`src/rtl/gba_sio_pkg.sv`:
```
// ============================================================================
// Module   : gba_sio_pkg
// Purpose  : Shared states, constants and helpers for the GBA SIO Normal-mode
//            link sequencer.
// Revision : 1.0
// ============================================================================
`default_nettype none

package gba_sio_pkg;

    typedef enum logic [2:0] {
        IDLE   = 3'd0,
        LOW    = 3'd1,
        HIGH   = 3'd2,
        S_WAIT = 3'd3,
        DONE   = 3'd4
    } sio_state_t;

    localparam int   BITS8   = 8;
    localparam int   BITS32  = 32;
    localparam logic SO_IDLE = 1'b1;

    // 8-bit results are delivered zero-extended.
    function automatic logic [31:0] rx_fmt(input logic is_32, input logic [31:0] word);
        return is_32 ? word : {24'h0, word[7:0]};
    endfunction

endpackage

`default_nettype wire

```
`src/rtl/gba_sio_sync.sv`:
```
// ============================================================================
// Module   : gba_sio_sync
// Purpose  : Two-flop synchroniser for an asynchronous link pin, with
//            rise/fall detection on the synchronised level.
// Revision : 1.0
// ============================================================================
`default_nettype none

module gba_sio_sync #(
    parameter logic RESET_VAL = 1'b1
) (
    input  logic clk,
    input  logic reset,
    input  logic i_async,
    output logic o_level,
    output logic o_rise,
    output logic o_fall
);

    logic r_meta;
    logic r_sync;
    logic r_prev;

    always_ff @(posedge clk) begin
        if (reset) begin
            r_meta <= RESET_VAL;
            r_sync <= RESET_VAL;
            r_prev <= RESET_VAL;
        end else begin
            r_meta <= i_async;
            r_sync <= r_meta;
            r_prev <= r_sync;
        end
    end

    assign o_level = r_sync;
    assign o_rise  = r_sync & ~r_prev;
    assign o_fall  = ~r_sync & r_prev;

endmodule

`default_nettype wire

```
`src/rtl/gba_sio_normal_ctrl.sv`:
```
// ============================================================================
// Module   : gba_sio_normal_ctrl
// Purpose  : GBA link-port SIO Normal-mode (8/32-bit) transfer sequencer.
//            Slave (external clock) operation is built when GBA_SIO_SLAVE_EN
//            is defined.
// Revision : 1.0
// ============================================================================
`default_nettype none

module gba_sio_normal_ctrl
    import gba_sio_pkg::*;
#(
    parameter int HALF_PERIOD = 145,
    parameter int TIMEOUT     = 65535
) (
    input  logic        clk,
    input  logic        reset,
    input  logic        start_valid,
    output logic        start_ready,
    input  logic        start_is_32,
    input  logic [31:0] start_data,
    input  logic        slave_mode,
    output logic        rx_valid,
    output logic [31:0] rx_data,
    output logic        busy,
    output logic        err,
    input  logic        si_from_gba,
    input  logic        sck_from_gba,
    output logic        si_to_gba,
    output logic        si_is_to_gba,
    output logic        sd_to_gba,
    output logic        sd_is_to_gba,
    output logic        so_to_gba,
    output logic        so_is_to_gba,
    output logic        sck_to_gba,
    output logic        sck_is_to_gba
);

    localparam int              HP_W    = (HALF_PERIOD > 1) ? $clog2(HALF_PERIOD) : 1;
    localparam logic [HP_W-1:0] HP_LAST = HP_W'(HALF_PERIOD - 1);

    sio_state_t        r_state;
    logic [31:0]       r_shift;
    logic [4:0]        r_bit_cnt;
    logic [HP_W-1:0]   r_hp_cnt;
    logic              r_is_32;
    logic              r_slave;
    logic              r_rx_valid;
    logic [31:0]       r_rx_data;
    logic              r_busy;
    logic              r_err;
    logic              r_sck;
    logic              r_so;
    logic              r_sck_oe;

    logic              w_si;
    logic              w_si_rise;
    logic              w_si_fall;
    logic              w_sck_level;
    logic              w_sck_rise;
    logic              w_sck_fall;
    logic              w_slave_req;
    logic [31:0]       w_load;
    logic [31:0]       w_shift_in;
    logic              w_unused_edges;

    gba_sio_sync #(.RESET_VAL(1'b1)) u_sync_sck (
        .clk     (clk),
        .reset   (reset),
        .i_async (sck_from_gba),
        .o_level (w_sck_level),
        .o_rise  (w_sck_rise),
        .o_fall  (w_sck_fall)
    );

    gba_sio_sync #(.RESET_VAL(1'b1)) u_sync_si (
        .clk     (clk),
        .reset   (reset),
        .i_async (si_from_gba),
        .o_level (w_si),
        .o_rise  (w_si_rise),
        .o_fall  (w_si_fall)
    );

    assign w_unused_edges = ^{w_sck_level, w_si_rise, w_si_fall};

`ifdef GBA_SIO_SLAVE_EN
    localparam int              TO_W    = (TIMEOUT > 1) ? $clog2(TIMEOUT) : 1;
    localparam logic [TO_W-1:0] TO_LAST = TO_W'(TIMEOUT - 1);
    logic [TO_W-1:0] r_to_cnt;
    assign w_slave_req = slave_mode;
`else
    logic w_unused_slave;
    assign w_slave_req    = 1'b0;
    assign w_unused_slave = ^{slave_mode, w_sck_rise, w_sck_fall, (TIMEOUT > 0)};
`endif

    // 8-bit words are left-aligned so the MSB is always bit 31.
    assign w_load     = start_is_32 ? start_data : {start_data[7:0], 24'h0};
    assign w_shift_in = {r_shift[30:0], w_si};

    always_ff @(posedge clk) begin
        if (reset) begin
            r_state    <= IDLE;
            r_shift    <= '0;
            r_bit_cnt  <= '0;
            r_hp_cnt   <= '0;
            r_is_32    <= 1'b0;
            r_slave    <= 1'b0;
            r_rx_valid <= 1'b0;
            r_rx_data  <= '0;
            r_busy     <= 1'b0;
            r_err      <= 1'b0;
            r_sck      <= 1'b1;
            r_so       <= SO_IDLE;
            r_sck_oe   <= 1'b0;
`ifdef GBA_SIO_SLAVE_EN
            r_to_cnt   <= '0;
`endif
        end else begin
            r_rx_valid <= 1'b0;
            r_err      <= 1'b0;
            r_sck_oe   <= ~r_slave;
            case (r_state)
                IDLE: begin
                    if (start_valid) begin
                        r_shift   <= w_load;
                        r_bit_cnt <= start_is_32 ? 5'(BITS32 - 1) : 5'(BITS8 - 1);
                        r_is_32   <= start_is_32;
                        r_busy    <= 1'b1;
                        r_so      <= w_load[31];
                        r_hp_cnt  <= '0;
                        r_slave   <= w_slave_req;
                        r_sck_oe  <= ~w_slave_req;
                        if (w_slave_req) begin
                            r_state  <= S_WAIT;
`ifdef GBA_SIO_SLAVE_EN
                            r_to_cnt <= '0;
`endif
                        end else begin
                            r_state <= LOW;
                            r_sck   <= 1'b0;
                        end
                    end
                end
                LOW: begin
                    if (r_hp_cnt == HP_LAST) begin
                        r_hp_cnt <= '0;
                        r_sck    <= 1'b1;
                        r_state  <= HIGH;
                    end else begin
                        r_hp_cnt <= r_hp_cnt + HP_W'(1);
                    end
                end
                HIGH: begin
                    if (r_hp_cnt == HP_LAST) begin
                        r_hp_cnt <= '0;
                        r_shift  <= w_shift_in;
                        if (r_bit_cnt == 5'd0) begin
                            r_state    <= DONE;
                            r_rx_valid <= 1'b1;
                            r_rx_data  <= rx_fmt(r_is_32, w_shift_in);
                            r_so       <= SO_IDLE;
                            r_busy     <= 1'b0;
                        end else begin
                            r_bit_cnt <= r_bit_cnt - 5'd1;
                            r_sck     <= 1'b0;
                            r_so      <= w_shift_in[31];
                            r_state   <= LOW;
                        end
                    end else begin
                        r_hp_cnt <= r_hp_cnt + HP_W'(1);
                    end
                end
`ifdef GBA_SIO_SLAVE_EN
                S_WAIT: begin
                    if (w_sck_rise) begin
                        r_to_cnt <= '0;
                        r_shift  <= w_shift_in;
                        if (r_bit_cnt == 5'd0) begin
                            r_state    <= DONE;
                            r_rx_valid <= 1'b1;
                            r_rx_data  <= rx_fmt(r_is_32, w_shift_in);
                            r_so       <= SO_IDLE;
                            r_busy     <= 1'b0;
                        end else begin
                            r_bit_cnt <= r_bit_cnt - 5'd1;
                        end
                    end else if (w_sck_fall) begin
                        r_to_cnt <= '0;
                        r_so     <= r_shift[31];
                    end else if (r_to_cnt == TO_LAST) begin
                        // Partner stopped clocking: hand back whatever arrived.
                        r_state    <= DONE;
                        r_rx_valid <= 1'b1;
                        r_err      <= 1'b1;
                        r_rx_data  <= rx_fmt(r_is_32, r_shift);
                        r_so       <= SO_IDLE;
                        r_busy     <= 1'b0;
                    end else begin
                        r_to_cnt <= r_to_cnt + TO_W'(1);
                    end
                end
`endif
                DONE:    r_state <= IDLE;
                default: r_state <= IDLE;
            endcase
        end
    end

    assign start_ready   = (r_state == IDLE);
    assign rx_valid      = r_rx_valid;
    assign rx_data       = r_rx_data;
    assign busy          = r_busy;
    assign err           = r_err;
    assign si_to_gba     = 1'b0;
    assign si_is_to_gba  = 1'b0;
    assign sd_to_gba     = 1'b0;
    assign sd_is_to_gba  = 1'b0;
    assign so_to_gba     = r_so;
    assign so_is_to_gba  = 1'b1;
    assign sck_to_gba    = r_sck;
    assign sck_is_to_gba = r_sck_oe;

endmodule

`default_nettype wire

```
`config.mk`:
```
export PLATFORM = ihp-sg13g2
export DESIGN_NAME = gba_sio_normal_ctrl
export DESIGN_NICKNAME = d
export VERILOG_FILES = /design/src/rtl/gba_sio_pkg.sv /design/src/rtl/gba_sio_sync.sv /design/src/rtl/gba_sio_normal_ctrl.sv
export SDC_FILE = /design/constraint.sdc
export NUM_CORES = 1
export LEC_CHECK = 0
export BUFFER_PORTS_ARGS = -buffer_cell sg13g2_buf_2
export CORE_MARGIN = 22
export CORE_UTILIZATION = 41
export CTS_BUF_LIST = sg13g2_buf_4 sg13g2_buf_8 sg13g2_buf_16
export DETAILED_ROUTE_END_ITERATION = 12
export HOLD_SLACK_MARGIN = 0.08
export PLACE_DENSITY = 0.66
export SYNTH_ARGS = -nofsm -noshare
export SYNTH_HDL_FRONTEND = slang
export SYNTH_SLANG_ARGS = --single-unit
```
`constraint.sdc`:
```
create_clock -name clk -period 2.3 [get_ports clk]
set_input_delay 0.345 -clock clk [delete_from_list [all_inputs] [get_ports clk]]
set_output_delay 0.345 -clock clk [all_outputs]
set_load 0.05 [all_outputs]
```
==> impl_table.tex, run 1 <==
\begin{tabular}{lr}
\hline
Metric & Value \\
\hline
\multicolumn{2}{l}{\textbf{Run status}} \\
\quad Outcome & finished, violations left \\
\quad Failing checks & fanout limit \\
\multicolumn{2}{l}{\textbf{Synth}} \\
\quad Area fraction of the dominant cell type after synthesis & 53.2\% \\
\quad Most area-consuming cells after synthesis & sg13g2\_dfrbpq\_1 (53\%), sg13g2\_nand2\_1 (6.1\%), sg13g2\_nand3\_1 (5.8\%) \\
\quad Average size of a mapped cell & 16.1 um\^{}2 \\
\quad Dominant synthesized flop cell & sg13g2\_dfrbpq\_1 \\
\quad Yosys top cell by area & sg13g2\_dfrbpq\_1 \\
\quad Count leader, synth & sg13g2\_dfrbpq\_1 \\
\quad Most frequent cells after synthesis & sg13g2\_dfrbpq\_1 (87), sg13g2\_nand2\_1 (67), sg13g2\_nand3\_1 (51), sg13g2\_nor2\_1 (41), sg13g2\_nor3\_1 (36) \\
\quad Cell count after synthesis & 498 \\
\quad Number of distinct library cells after synthesis & 30 \\
\quad Synthesis Warnings & 1 \\
\quad Seq cells post-synth & 87 \\
\quad Synth Cell Area & 8010 um\^{}2 \\
\quad Sequential element share of the synthesized area & 53.2\% \\
\multicolumn{2}{l}{\textbf{Critical path}} \\
\quad Endpoint of the lowest-slack register-to-register path & rx\_data[10]\$\_SDFFE\_PP0P\_ \\
\quad Type of destination of the critical path & register \\
\quad Critical path peak fanout & 8 \\
\quad CP Data Arrival Time & 1.88 ns \\
\quad Required time of the critical path & 2.46 ns \\
\quad R2r setup slk & 0.58 ns \\
\quad R2R Path Start & r\_bit\_cnt[1]\$\_SDFFE\_PP0P\_ \\
\quad Reg2reg path depth & 7 \\
\quad Kind of critical path & reg2reg \\
\quad Worst setup SP type & register \\
\multicolumn{2}{l}{\textbf{Timing}} \\
\quad Total negative slack & 0 ns \\
\quad Fin crit share & 74.8\% \\
\quad Slew @ Worst Pin & 0.411 ns \\
\quad Period minus WS final & 1.72 ns \\
\quad Final Skew & 0.00951 ns \\
\quad Final slew viol count & 0 \\
\quad Max frequency & 0.581 GHz \\
\quad Final hold violation count & 0 \\
\quad PnR worst setup slack & 0.580 ns \\
\quad Max-fanout violation count & 1 \\
\quad Setup repair after global routing missed its margin & no \\
\quad Count of endpoints failing setup in the final report & 0 \\
\quad Max-slew headroom & 83.6\% \\
\multicolumn{2}{l}{\textbf{Clock tree}} \\
\quad Cts hold-fix bufs & 0 \\
\quad Number of H-tree branching levels & 4 \\
\quad Clk pin slew, worst setup/hold paths & 0.03 ns \\
\quad Total setup buffers inserted after CTS & 0 \\
\quad Number of buffers inserted during clock tree synthesis & 17 \\
\quad TritonCTS clock tree & done \\
\quad Clock sink count & 87 \\
\quad Post-cts resize count & 0 \\
\quad CTS root buf & sg13g2\_buf\_8 \\
\quad Clock insertion delay at the later pin of the skew report & 0.30 ns \\
\quad Clock buffer depth & 2 \\
\multicolumn{2}{l}{\textbf{Placement}} \\
\quad Weighted congestion at the end of routability-driven global placement & 0.483 \\
\quad Setup slack after placement & 0.581 ns \\
\quad Sum of net half-perimeters after detailed placement & 12700 um \\
\quad PortBufs & 74 \\
\multicolumn{2}{l}{\textbf{Layout}} \\
\quad Ant. Diodes & 0 \\
\quad Fraction of layout instances using a drive strength above 1 & 13.9\% \\
\quad Synth-to-layout area growth & 26.0\% \\
\quad Filler instances & 1113 \\
\quad Net count, final & 722 \\
\multicolumn{2}{l}{\textbf{Global routing}} \\
\quad Vias in the first global route & 3818 \\
\quad Wire length of the first global-routing pass & 24800 um \\
\quad Global router's overall resource usage & 6.43\% \\
\quad Largest net degree at the start of global routing & 17 \\
\quad Initial antenna violation count & 0 \\
\quad Overall overflow remaining after global route & 0 \\
\multicolumn{2}{l}{\textbf{Floorplanning}} \\
\quad Initial standard-cell utilization of the core & 42.3\% \\
\quad Area inside the core boundary & 18900 um\^{}2 \\
\quad Boundary pin count & 83 \\
\quad Floorplan die width & 184 um \\
\quad Vertical die dimension & 184 um \\
\quad Tapcells & 0 \\
\quad Area enclosed by the die boundary & 33800 um\^{}2 \\
\quad Row count & 36 \\
\multicolumn{2}{l}{\textbf{Pwr}} \\
\quad Clock network fraction of design power & 39.6\% \\
\quad Power per cell area & 385 nW/um\^{}2 \\
\quad Pleak & 598 nW \\
\quad IR Drop Worst-Case VDD & 14300 uV \\
\quad Part of the total power dissipated in sequential elements & 54.9\% \\
\quad Combinational power share & 5.4\% \\
\quad Switching share of total power & 16.7\% \\
\quad Internal power consumption & 3.24 mW \\
\quad Switching pwr & 0.648 mW \\
\multicolumn{2}{l}{\textbf{Routing}} \\
\quad Aggregate routed wire length & 16000 um \\
\quad Number of vias per cell after detailed routing & 5.40 \\
\quad Post-detailed-route count of antenna-violating nets & 0 \\
\quad Post-route DRC violation count & 0 \\
\quad Drt wl/cell & 23.2 um \\
\quad Count of TritonRoute iterations in the first routing pass & 4 \\
\quad Starting DRT DRC Count & 218 \\
\quad Via count & 3729 \\
\multicolumn{2}{l}{\textbf{Hold path}} \\
\quad Number of cells on the worst hold path & 2 \\
\quad Worst min-delay path endpoint & busy\$\_SDFFE\_PP0P\_ \\
\quad Class of the most critical hold timing path & in2reg \\
\quad Hold path startpoint & reset \\
\multicolumn{2}{l}{\textbf{Flow run}} \\
\quad Max-cap violation count & 0 \\
\hline
\end{tabular}
==> layout by cell type (no fill, tap or decap), drive strengths merged <==
master  synthesis  routed
nor2           42      42
a21oi          27      27
nor4            7       7
nor2b           3       3
xnor2           2       2
tielo           1       5
inv            31      40
and2            4       4
and4            1       1
nand3          51      51
tiehi           1      88
nand2          67      67
nand4           3       3
or2             3       3
buf            44     136
mux2           14      14
o21ai          29      29
and3           25      25
xor2            6       6
dfrbpq         87      87
a21o            3       3
nand3b          4       4
nor3           36      36
nand2b          5       5
a221oi          2       2
==> worst max-delay path, cell delays in order (launching register included) <==
cell and delay, ns:
sg13g2_dfrbpq_1 0.22, sg13g2_nor4_2 0.20, sg13g2_nand4_1 0.26, sg13g2_nor4_2 0.35
sg13g2_buf_1 0.23, sg13g2_buf_1 0.18, sg13g2_nand2_1 0.09, sg13g2_o21ai_1 0.05
==> logic make-up (layout without fill, tap and decap cells) <==
family	count (synthesis)	count (layout)	share of synthesized area, %
AOI/OAI and AO/OA	61	61	7.18
xor gates and xnor gates	8	8	1.45
buffers and inverters	75	176	6.87
DFF	87	87	53.2
muxes	14	14	3.17
other	2	93	0.181
and+or+nand+nor	251	251	27.9
==> worst max path at each step <==
stage	start	to	slack [ns]	cells after the start
floorplan	r_state[1]$_SDFFE_PP0P_	sck_to_gba$_SDFFE_PP1P_	0.89	6
global placement	r_state[0]$_SDFFE_PP0P_	rx_data[9]$_SDFFE_PP0P_	0.61	7
detailed placement	r_state[2]$_SDFFE_PP0P_	rx_data[10]$_SDFFE_PP0P_	0.58	7
CTS	r_state[2]$_SDFFE_PP0P_	rx_data[29]$_SDFFE_PP0P_	0.57	7
global route	r_hp_cnt[4]$_SDFFE_PP0P_	r_shift[6]$_SDFFE_PP0P_	0.39	8
finish	r_bit_cnt[1]$_SDFFE_PP0P_	rx_data[10]$_SDFFE_PP0P_	0.58	7
==> per-stage QoR <==
stage	cell area (um^2)	utilization, %	hold slack (ns)	instances	total power [mW]
3_5_place_dp	9290	49.0	0.276	664	2.36
5_1_grt	10100	53.2	0.206	690	3.99
3_3_place_gp	9290	49.0	0.272	664	2.35
6_report	10100	53.2	0.205	690	3.89
2_1_floorplan	8670	-	0.266	589	2.29
4_1_cts	10100	53.2	0.197	690	3.91
==> final cells by class <==
class	count	area, um^2	area share, %
Sequential cell	87	4260	42.3
Multi-Input combinational cell	334	3180	31.5
Timing Repair Buffer	119	1000	9.93
Clock buffer	17	749	7.43
Tie cell	93	675	6.69
Inverter	31	169	1.67
Clock inverter	9	49.0	0.486
==> metal layers <==
metal	GRT usage [%]	wire (um)	share of wire [%]
Metal2	17.5	9290	58
Metal3	9.18	6300	39
Metal4	0.0268	404	2.5
Metal5	0	0	0
==> power by group through the flow <==
stage	Sequential (mW)	Clock [mW]	Combinational (mW)
floorplan	2.15	0	0.143
global placement	2.15	0	0.202
detailed placement	2.15	0	0.207
CTS	2.13	1.57	0.209
global route	2.14	1.62	0.236
finish	2.13	1.54	0.212
==> registers in the layout (all words and copies together), names as in the netlist <==
| signal | cells |
|---|---|
| so_to_gba | 1 |
| rx_data | 32 |
| r_hp_cnt | 8 |
| u_sync_si.o_level | 1 |
| r_state | 3 |
| r_shift | 31 |
| u_sync_si.r_meta | 1 |
| sck_is_to_gba | 1 |
| r_bit_cnt | 5 |
| busy | 1 |
| sck_to_gba | 1 |
| rx_valid | 1 |
| r_is_32 | 1 |
Power figures use the tool's default switching activity.
==> inputs of run 2 (changes only) <==
--- a/config.mk
+++ b/config.mk
@@ -5,13 +5,14 @@
 export SDC_FILE = /design/constraint.sdc
 export NUM_CORES = 1
 export LEC_CHECK = 0
+export ABC_AREA = 1
 export BUFFER_PORTS_ARGS = -buffer_cell sg13g2_buf_2
 export CORE_MARGIN = 22
 export CORE_UTILIZATION = 41
 export CTS_BUF_LIST = sg13g2_buf_4 sg13g2_buf_8 sg13g2_buf_16
 export DETAILED_ROUTE_END_ITERATION = 12
 export HOLD_SLACK_MARGIN = 0.08
-export PLACE_DENSITY = 0.66
+export PLACE_DENSITY = 0.69
 export SYNTH_ARGS = -nofsm -noshare
 export SYNTH_HDL_FRONTEND = slang
 export SYNTH_SLANG_ARGS = --single-unit
==> constraint.sdc (replaced) <==
create_clock -name clk -period 1.5 [get_ports clk]
set_input_delay 0.225 -clock clk [delete_from_list [all_inputs] [get_ports clk]]
set_output_delay 0.225 -clock clk [all_outputs]
set_load 0.05 [all_outputs]
==> impl_table.tex, run 2 <==
\begin{tabular}{lr}
\hline
Metric & Value \\
\hline
\multicolumn{2}{l}{\textbf{Run status}} \\
\quad Outcome & finished, violations left \\
\quad Failing checks & fanout limit \\
\multicolumn{2}{l}{\textbf{Timing}} \\
\quad Total negative slack & 0 ns (unchanged) \\
\quad Final slew viol count & 0 (unchanged) \\
\quad Final Skew & 0.00378 ns (-0.00573 ns) \\
\quad Fin crit share & 91.8\% (+17 points) \\
\quad Worst Hold Slack & 0.134 ns (-0.0707 ns) \\
\quad Setup repair after global routing missed its margin & no \\
\quad Count of endpoints failing setup in the final report & 0 (unchanged) \\
\quad Max frequency & 0.726 GHz (+25\%) \\
\quad Final hold violation count & 0 (unchanged) \\
\quad Slew @ Worst Pin & 0.284 ns (-0.127 ns) \\
\quad Max-fanout violation count & 1 (unchanged) \\
\quad Max-slew headroom & 88.7\% (+5.1 points) \\
\quad Period minus WS final & 1.38 ns (-0.342 ns) \\
\multicolumn{2}{l}{\textbf{Synth}} \\
\quad Seq cells post-synth & 87 (unchanged) \\
\quad Yosys top cell by area & sg13g2\_dfrbpq\_1 \\
\quad Area fraction of the dominant cell type after synthesis & 51.7\% (-1.5 points) \\
\quad Average size of a mapped cell & 15.8 um\^{}2 (-2.0\%) \\
\quad Dominant synthesized flop cell & sg13g2\_dfrbpq\_1 \\
\quad Most area-consuming cells after synthesis & sg13g2\_dfrbpq\_1 (52\%), sg13g2\_nand2\_1 (7.2\%), sg13g2\_nor2\_1 (4.5\%) \\
\quad Cell count after synthesis & 523 (+5.0\%) \\
\quad Synth Cell Area & 8240 um\^{}2 (+2.9\%) \\
\quad Synthesis Warnings & 1 (unchanged) \\
\quad Count leader, synth & sg13g2\_dfrbpq\_1 \\
\quad Most frequent cells after synthesis & sg13g2\_dfrbpq\_1 (87), sg13g2\_nand2\_1 (82), sg13g2\_nor2\_1 (51), sg13g2\_inv\_1 (38) \\
\quad Sequential element share of the synthesized area & 51.7\% (-1.5 points) \\
\quad Number of distinct library cells after synthesis & 28 (-6.7\%) \\
\multicolumn{2}{l}{\textbf{Clock tree}} \\
\quad CTS root buf & sg13g2\_buf\_8 \\
\quad Clock buffer depth & 2 (unchanged) \\
\quad Clock insertion delay at the later pin of the skew report & 0.29 ns (about the same) \\
\quad TritonCTS clock tree & done \\
\quad Number of H-tree branching levels & 4 (unchanged) \\
\quad Cts hold-fix bufs & 1 (+1) \\
\quad Number of buffers inserted during clock tree synthesis & 17 (unchanged) \\
\quad Clk pin slew, worst setup/hold paths & 0.03 ns (about the same) \\
\quad Clock sink count & 87 (unchanged) \\
\quad Post-cts resize count & 0 (unchanged) \\
\quad Total setup buffers inserted after CTS & 0 (unchanged) \\
\multicolumn{2}{l}{\textbf{Pwr}} \\
\quad Switching share of total power & 17.6\% (+0.89 points) \\
\quad Switching pwr & 1.08 mW (+66\%) \\
\quad Clock network fraction of design power & 38.0\% (-1.6 points) \\
\quad Combinational power share & 7.7\% (+2.3 points) \\
\quad Power per cell area & 598 nW/um\^{}2 (+55\%) \\
\quad IR Drop Worst-Case VDD & 32300 uV (+130\%) \\
\quad Pleak & 649 nW (+8.5\%) \\
\quad Internal power consumption & 5.06 mW (+56\%) \\
\quad Part of the total power dissipated in sequential elements & 54.3\% (-0.6 points) \\
\multicolumn{2}{l}{\textbf{Layout}} \\
\quad Net count, final & 762 (+5.5\%) \\
\quad Fraction of layout instances using a drive strength above 1 & 18.1\% (+4.2 points) \\
\quad Synth-to-layout area growth & 24.7\% \\
\quad Most common cell after layout, fill and taps aside & sg13g2\_tiehi \\
\quad Filler instances & 1158 (+4.0\%) \\
\quad Ant. Diodes & 0 (unchanged) \\
\quad Flip-flop count of the largest register, all copies and words added & 32 (unchanged) \\
\quad Commonest non-fill, non-tap cells in the layout & sg13g2\_tiehi (88), sg13g2\_dfrbpq\_1 (87), sg13g2\_nand2\_1 (82) \\
\multicolumn{2}{l}{\textbf{Critical path}} \\
\quad Endpoint of the lowest-slack register-to-register path & r\_shift[6]\$\_SDFFE\_PP0P\_ \\
\quad R2R Path Start & r\_state[1]\$\_SDFFE\_PP0P\_ \\
\quad CP Data Arrival Time & 1.53 ns (-0.35 ns) \\
\quad Kind of critical path & reg2reg \\
\quad Critical path peak fanout & 8 (unchanged) \\
\quad Reg2reg path depth & 8 (+1) \\
\quad Critical path launch point & r\_state[1]\$\_SDFFE\_PP0P\_ \\
\quad R2r setup slk & 0.12 ns (-0.46 ns) \\
\quad Worst setup SP type & register \\
\quad CP endpoint & r\_shift[6]\$\_SDFFE\_PP0P\_ \\
\quad Required time of the critical path & 1.65 ns (-0.81 ns) \\
\quad Type of destination of the critical path & register \\
\multicolumn{2}{l}{\textbf{Global routing}} \\
\quad Overall overflow remaining after global route & 0 (unchanged) \\
\quad Metal4 track utilization from global routing & 0\% (-0.027 points) \\
\quad Metal2 demand-to-capacity share in global routing & 16.7\% (-0.78 points) \\
\quad Global router's overall resource usage & 6.52\% (+0.092 points) \\
\quad Largest net degree at the start of global routing & 17 (unchanged) \\
\quad Vias in the first global route & 4004 (+4.9\%) \\
\quad Wire length of the first global-routing pass & 25200 um (+1.7\%) \\
\quad GRT Max-Usage Layer & Metal2 \\
\quad Initial antenna violation count & 0 (unchanged) \\
\quad Metal3 Resource Use GR & 10.1\% (+0.96 points) \\
\multicolumn{2}{l}{\textbf{Floorplanning}} \\
\quad Area inside the core boundary & 19800 um\^{}2 (+4.6\%) \\
\quad Floorplan die width & 186 um (+1.1\%) \\
\quad Initial standard-cell utilization of the core & 41.6\% (-0.66 points) \\
\quad Row count & 37 (+2.8\%) \\
\quad Area enclosed by the die boundary & 34500 um\^{}2 (+2.2\%) \\
\quad Tapcells & 0 (unchanged) \\
\quad Vertical die dimension & 186 um (+1.1\%) \\
\quad Boundary pin count & 83 (unchanged) \\
\multicolumn{2}{l}{\textbf{Routing}} \\
\quad Starting DRT DRC Count & 253 (+16\%) \\
\quad Number of vias per cell after detailed routing & 5.41 (about the same) \\
\quad Post-route DRC violation count & 0 (unchanged) \\
\quad Drt wl/cell & 22.3 um (-3.9\%) \\
\quad Aggregate routed wire length & 16300 um (+1.7\%) \\
\quad Post-detailed-route count of antenna-violating nets & 0 (unchanged) \\
\quad Via count & 3947 (+5.8\%) \\
\quad Count of TritonRoute iterations in the first routing pass & 5 (+1) \\
\multicolumn{2}{l}{\textbf{Hold path}} \\
\quad Class of the most critical hold timing path & in2reg \\
\multicolumn{2}{l}{\textbf{Placement}} \\
\quad Weighted congestion at the end of routability-driven global placement & 0.499 (+3.4\%) \\
\quad PortBufs & 74 (unchanged) \\
\quad Sum of net half-perimeters after detailed placement & 13100 um (+3.9\%) \\
\multicolumn{2}{l}{\textbf{Flow run}} \\
\quad Max-cap violation count & 0 (unchanged) \\
\hline
\end{tabular}
run 2: logic make-up after synthesis:
kind of cell	synth area share, %
AO/OA/AOI/OAI	10.8
flip-flops	51.7
other	0.176
buffers and inverters	10.1
XOR/XNOR	0.176
AND/OR/NAND/NOR	27.1
run 2: worst max-delay path, cell delays in order, from the launching register on:
cell             delay [ns]
sg13g2_dfrbpq_1        0.18
sg13g2_inv_1           0.06
sg13g2_nor3_2          0.10
sg13g2_buf_1           0.15
sg13g2_buf_1           0.20
sg13g2_buf_1           0.22
sg13g2_a22oi_1         0.11
sg13g2_nor2b_1         0.09
sg13g2_nor3_1          0.12
run 2: area by class of cell:
class	instances	area, um^2	area share, %
inverter	43	274	2.67
multi-input combinational	351	3130	30.5
clock buffer	17	749	7.30
timing repair buffer	130	1130	11.0
tie	93	675	6.57
sequential	87	4260	41.5
clock inverter	9	49.0	0.477
run 2: worst min path at each step:
stage	from	endpoint	slack [ns]	cells past startpoint
5_1_grt	start_is_32	r_is_32$_SDFFE_PP0P_	0.13	3
3_5_place_dp	u_sync_si.r_meta$_SDFF_PP1_	u_sync_si.o_level$_SDFF_PP1_	0.26	1
3_3_place_gp	u_sync_si.r_meta$_SDFF_PP1_	u_sync_si.o_level$_SDFF_PP1_	0.26	1
4_1_cts	start_is_32	r_is_32$_SDFFE_PP0P_	0.12	3
6_report	start_is_32	r_is_32$_SDFFE_PP0P_	0.13	3
2_1_floorplan	u_sync_si.r_meta$_SDFF_PP1_	u_sync_si.o_level$_SDFF_PP1_	0.25	1
run 2: routing by layer:
layer / wire length, um / vias to the layer above
Metal5: 40 / -
Metal4: 561 / 4
Metal3: 7090 / 93
Metal2: 8570 / 1747
Metal1: - / 2103
run 2: through the flow:
| step | total power, mW | worst slack, ns | util, % | cell area, um^2 | std cells |
|---|---|---|---|---|---|
| global route | 6.35 | 0.00404 | 51.9 | 10300 | 730 |
| floorplan | 3.73 | 0.352 | - | 8900 | 614 |
| CTS | 6.18 | 0.138 | 51.9 | 10300 | 730 |
| detailed placement | 3.83 | 0.137 | 47.8 | 9460 | 703 |
| global placement | 3.81 | 0.221 | 47.8 | 9460 | 703 |
| finish | 6.14 | 0.122 | 51.9 | 10300 | 730 |
run 2: power groups by stage:
stage / logic (mW) / clock network [mW] / registers, mW
final: 0.473 / 2.33 / 3.33
after detailed placement: 0.465 / 0 / 3.36
after global routing: 0.526 / 2.48 / 3.34
after global placement: 0.452 / 0 / 3.36
after floorplan: 0.380 / 0 / 3.35
after CTS: 0.469 / 2.38 / 3.33
==> inputs of run 3 (changes only) <==
--- a/config.mk
+++ b/config.mk
@@ -7,6 +7,7 @@
 export LEC_CHECK = 0
 export ABC_AREA = 1
 export BUFFER_PORTS_ARGS = -buffer_cell sg13g2_buf_2
+export CORE_ASPECT_RATIO = 0.9
 export CORE_MARGIN = 22
 export CORE_UTILIZATION = 41
 export CTS_BUF_LIST = sg13g2_buf_4 sg13g2_buf_8 sg13g2_buf_16
==> impl_table.tex, run 3 (same netlist as run 2, synthesis figures left out) <==
\begin{tabular}{lr}
\hline
Metric & Value \\
\hline
\multicolumn{2}{l}{\textbf{Floorplanning}} \\
\quad Boundary pin count & 83 (unchanged) \\
\quad Vertical die dimension & 178 um (-3.9\%) \\
\quad Area inside the core boundary & 19700 um\^{}2 (-0.28\%) \\
\quad Tapcells & 0 (unchanged) \\
\quad Floorplan die width & 193 um (+4.1\%) \\
\quad Initial standard-cell utilization of the core & 41.7\% (+0.11 points) \\
\quad Area enclosed by the die boundary & 34500 um\^{}2 (about the same) \\
\quad Row count & 35 (-5.4\%) \\
\multicolumn{2}{l}{\textbf{Placement}} \\
\quad Number of cells after detailed placement & 701 (-0.28\%) \\
\quad Weighted congestion at the end of routability-driven global placement & 0.494 (-0.96\%) \\
\quad Sum of net half-perimeters after detailed placement & 13400 um (+1.9\%) \\
\quad PortBufs & 74 (unchanged) \\
\quad Placed inst area & 9480 um\^{}2 (+0.25\%) \\
\quad Setup slack after placement & 0.145 ns (+0.00820 ns) \\
\multicolumn{2}{l}{\textbf{Timing}} \\
\quad Max-slew headroom & 87.6\% (-1.1 points) \\
\quad Setup repair after global routing missed its margin & no \\
\quad Final hold violation count & 0 (unchanged) \\
\quad Period minus WS final & 1.36 ns (-0.0149 ns) \\
\quad Max-fanout violation count & 1 (unchanged) \\
\quad Total negative slack & 0 ns (unchanged) \\
\quad PnR worst setup slack & 0.137 ns (+0.0149 ns) \\
\quad Fin crit share & 90.9\% (-0.99 points) \\
\quad Final Skew & 0.00901 ns (+0.00523 ns) \\
\quad Count of endpoints failing setup in the final report & 0 (unchanged) \\
\quad Max frequency & 0.734 GHz (+1.1\%) \\
\quad Slew @ Worst Pin & 0.311 ns (+0.0269 ns) \\
\quad Final slew viol count & 0 (unchanged) \\
\multicolumn{2}{l}{\textbf{Clock tree}} \\
\quad TritonCTS clock tree & done \\
\quad Clock sink count & 87 (unchanged) \\
\quad Clk pin slew, worst setup/hold paths & 0.03 ns (about the same) \\
\quad CTS root buf & sg13g2\_buf\_8 \\
\quad Clock insertion delay at the later pin of the skew report & 0.30 ns (about the same) \\
\quad Number of buffers inserted during clock tree synthesis & 17 (unchanged) \\
\quad Number of H-tree branching levels & 4 (unchanged) \\
\quad Post-cts resize count & 0 (unchanged) \\
\quad Clock buffer depth & 2 (unchanged) \\
\multicolumn{2}{l}{\textbf{Global routing}} \\
\quad Initial antenna violation count & 0 (unchanged) \\
\quad Global router's overall resource usage & 6.67\% (+0.15 points) \\
\quad Vias in the first global route & 3980 (-0.60\%) \\
\quad Wire length of the first global-routing pass & 26100 um (+3.3\%) \\
\quad Overall overflow remaining after global route & 0 (unchanged) \\
\quad Largest net degree at the start of global routing & 17 (unchanged) \\
\multicolumn{2}{l}{\textbf{Critical path}} \\
\quad Worst setup SP type & register \\
\quad R2R Path Start & r\_state[1]\$\_SDFFE\_PP0P\_ \\
\quad CP Data Arrival Time & 1.53 ns (about the same) \\
\quad Worst path slowest cell & sg13g2\_nor3\_2 \\
\quad Crit path buffers/inverters & 4 (unchanged) \\
\quad Kind of critical path & reg2reg \\
\quad Critical path peak fanout & 8 (unchanged) \\
\quad R2r setup slk & 0.14 ns (about the same) \\
\quad Critical path launch point & r\_state[1]\$\_SDFFE\_PP0P\_ \\
\quad Reg2reg path depth & 9 (+1) \\
\quad CP peak stage delay & 0.19 ns (-0.03 ns) \\
\quad Family of cells with the greatest summed delay on the critical path & simple AND/OR/NAND/NOR gates \\
\quad Endpoint of the lowest-slack register-to-register path & r\_shift[9]\$\_SDFFE\_PP0P\_ \\
\quad Required time of the critical path & 1.67 ns (+0.02 ns) \\
\quad Most used cell along the critical path & sg13g2\_nor3\_2 \\
\quad Cells along the critical path & inv\_1, nor3\_2, buf\_1, nor2\_1, buf\_4, buf\_2, a22oi\_1, nor2b\_1, nor3\_2 \\
\quad Type of destination of the critical path & register \\
\multicolumn{2}{l}{\textbf{Layout}} \\
\quad Ant. Diodes & 0 (unchanged) \\
\quad Net count, final & 764 (+0.26\%) \\
\quad Synth-to-layout area growth & 25.6\% \\
\quad Post-route insts no fill & 732 (+0.27\%) \\
\quad Fraction of layout instances using a drive strength above 1 & 18.7\% (+0.63 points) \\
\quad Commonest non-fill, non-tap cells in the layout & sg13g2\_tiehi (88), sg13g2\_dfrbpq\_1 (87), sg13g2\_nand2\_1 (82) \\
\quad Most common cell after layout, fill and taps aside & sg13g2\_tiehi \\
\quad Final Instance Area & 10300 um\^{}2 (+0.76\%) \\
\quad Flip-flop count of the largest register, all copies and words added & 32 (unchanged) \\
\multicolumn{2}{l}{\textbf{Routing}} \\
\quad Starting DRT DRC Count & 158 (-38\%) \\
\quad Via count & 3871 (-1.9\%) \\
\quad Post-route DRC violation count & 0 (unchanged) \\
\quad Number of vias per cell after detailed routing & 5.29 (-2.2\%) \\
\quad Drt wl/cell & 23.1 um (+3.7\%) \\
\quad Post-detailed-route count of antenna-violating nets & 0 (unchanged) \\
\quad Aggregate routed wire length & 16900 um (+3.9\%) \\
\quad Count of TritonRoute iterations in the first routing pass & 5 (unchanged) \\
\multicolumn{2}{l}{\textbf{Flow run}} \\
\quad Max-cap violation count & 0 (unchanged) \\
\multicolumn{2}{l}{\textbf{Pwr}} \\
\quad Final Total Pwr & 6.18 mW (+0.70\%) \\
\quad IR Drop Worst-Case VDD & 20500 uV (-36\%) \\
\quad Pleak & 644 nW (-0.76\%) \\
\quad Power per cell area & 597 nW/um\^{}2 (about the same) \\
\multicolumn{2}{l}{\textbf{Hold path}} \\
\quad Class of the most critical hold timing path & in2reg \\
\quad Worst min-delay path endpoint & r\_is\_32\$\_SDFFE\_PP0P\_ \\
\quad Hold path startpoint & start\_is\_32 \\
\quad Number of cells on the worst hold path & 3 (unchanged) \\
\multicolumn{2}{l}{\textbf{Run status}} \\
\quad Failing checks & fanout limit \\
\quad Outcome & finished, violations left \\
\hline
\end{tabular}
run 3: cell count changes in the layout (fill, tap and decap cells not counted):
cell	delta
sg13g2_buf_1	-4
sg13g2_buf_4	+3
sg13g2_buf_8	+2
sg13g2_dlygate4sd3_1	+1
run 3: routing by layer:
| metal | wire length [um] | GRT usage (%) | vias to the layer above |
|---|---|---|---|
| Metal1 | - | - | 2105 |
| Metal3 | 6800 | 9.64 | 86 |
| Metal5 | 24 | 0 | - |
| Metal4 | 572 | 0 | 2 |
| Metal2 | 9510 | 18.0 | 1678 |
run 3: how the worst max path moves through the flow:
stage | endpoint | slack (ns) | cells past startpoint
final | r_shift[9]$_SDFFE_PP0P_ | 0.14 | 9
after global routing | r_shift[12]$_SDFFE_PP0P_ | 0.03 | 9
after CTS | r_shift[12]$_SDFFE_PP0P_ | 0.12 | 9
after detailed placement | r_shift[12]$_SDFFE_PP0P_ | 0.15 | 9
after global placement | r_shift[10]$_SDFFE_PP0P_ | 0.15 | 9
after floorplan | r_shift[7]$_SDFFE_PP0P_ | 0.35 | 11
run 3: final cells by class:
class	count	area (um^2)
Clock buffer	17	749
Clock inverter	9	49.0
Tie cell	93	675
Inverter	43	274
Timing Repair Buffer	132	1210
Fill cell	1136	9400
Sequential cell	87	4260
Multi-Input combinational cell	351	3130
run 3: what timing repair did:
action | CTS | global route
endpoints found under the hold margin | 1 | 1
setup buffers | 0 | 3
setup endpoints to repair | 0 | 2
hold buffers | 1 | 1
run 3: through the flow:
| step | hold WS (ns) | utilization [%] |
|---|---|---|
| 3_3_place_gp | 0.258 | 48.0 |
| 4_1_cts | 0.0829 | 52.1 |
| 2_1_floorplan | 0.253 | - |
| 6_report | 0.151 | 52.4 |
| 3_5_place_dp | 0.270 | 48.0 |
| 5_1_grt | 0.146 | 52.4 |
run 3: power by group:
group / internal, mW / switching, mW / total [mW]
clock network: 1.61 / 0.750 / 2.36
registers: 3.27 / 0.0623 / 3.34
logic: 0.184 / 0.301 / 0.485
total: 5.07 / 1.11 / 6.18
run 3: worst reg2reg max path, stage by stage (launching register included):
cell,delay [ns]
sg13g2_dfrbpq_1,0.18
sg13g2_inv_1,0.06
sg13g2_nor3_2,0.19
sg13g2_buf_1,0.16
sg13g2_nor2_1,0.12
sg13g2_buf_4,0.12
sg13g2_buf_2,0.12
sg13g2_a22oi_1,0.08
sg13g2_nor2b_1,0.15
sg13g2_nor3_2,0.06
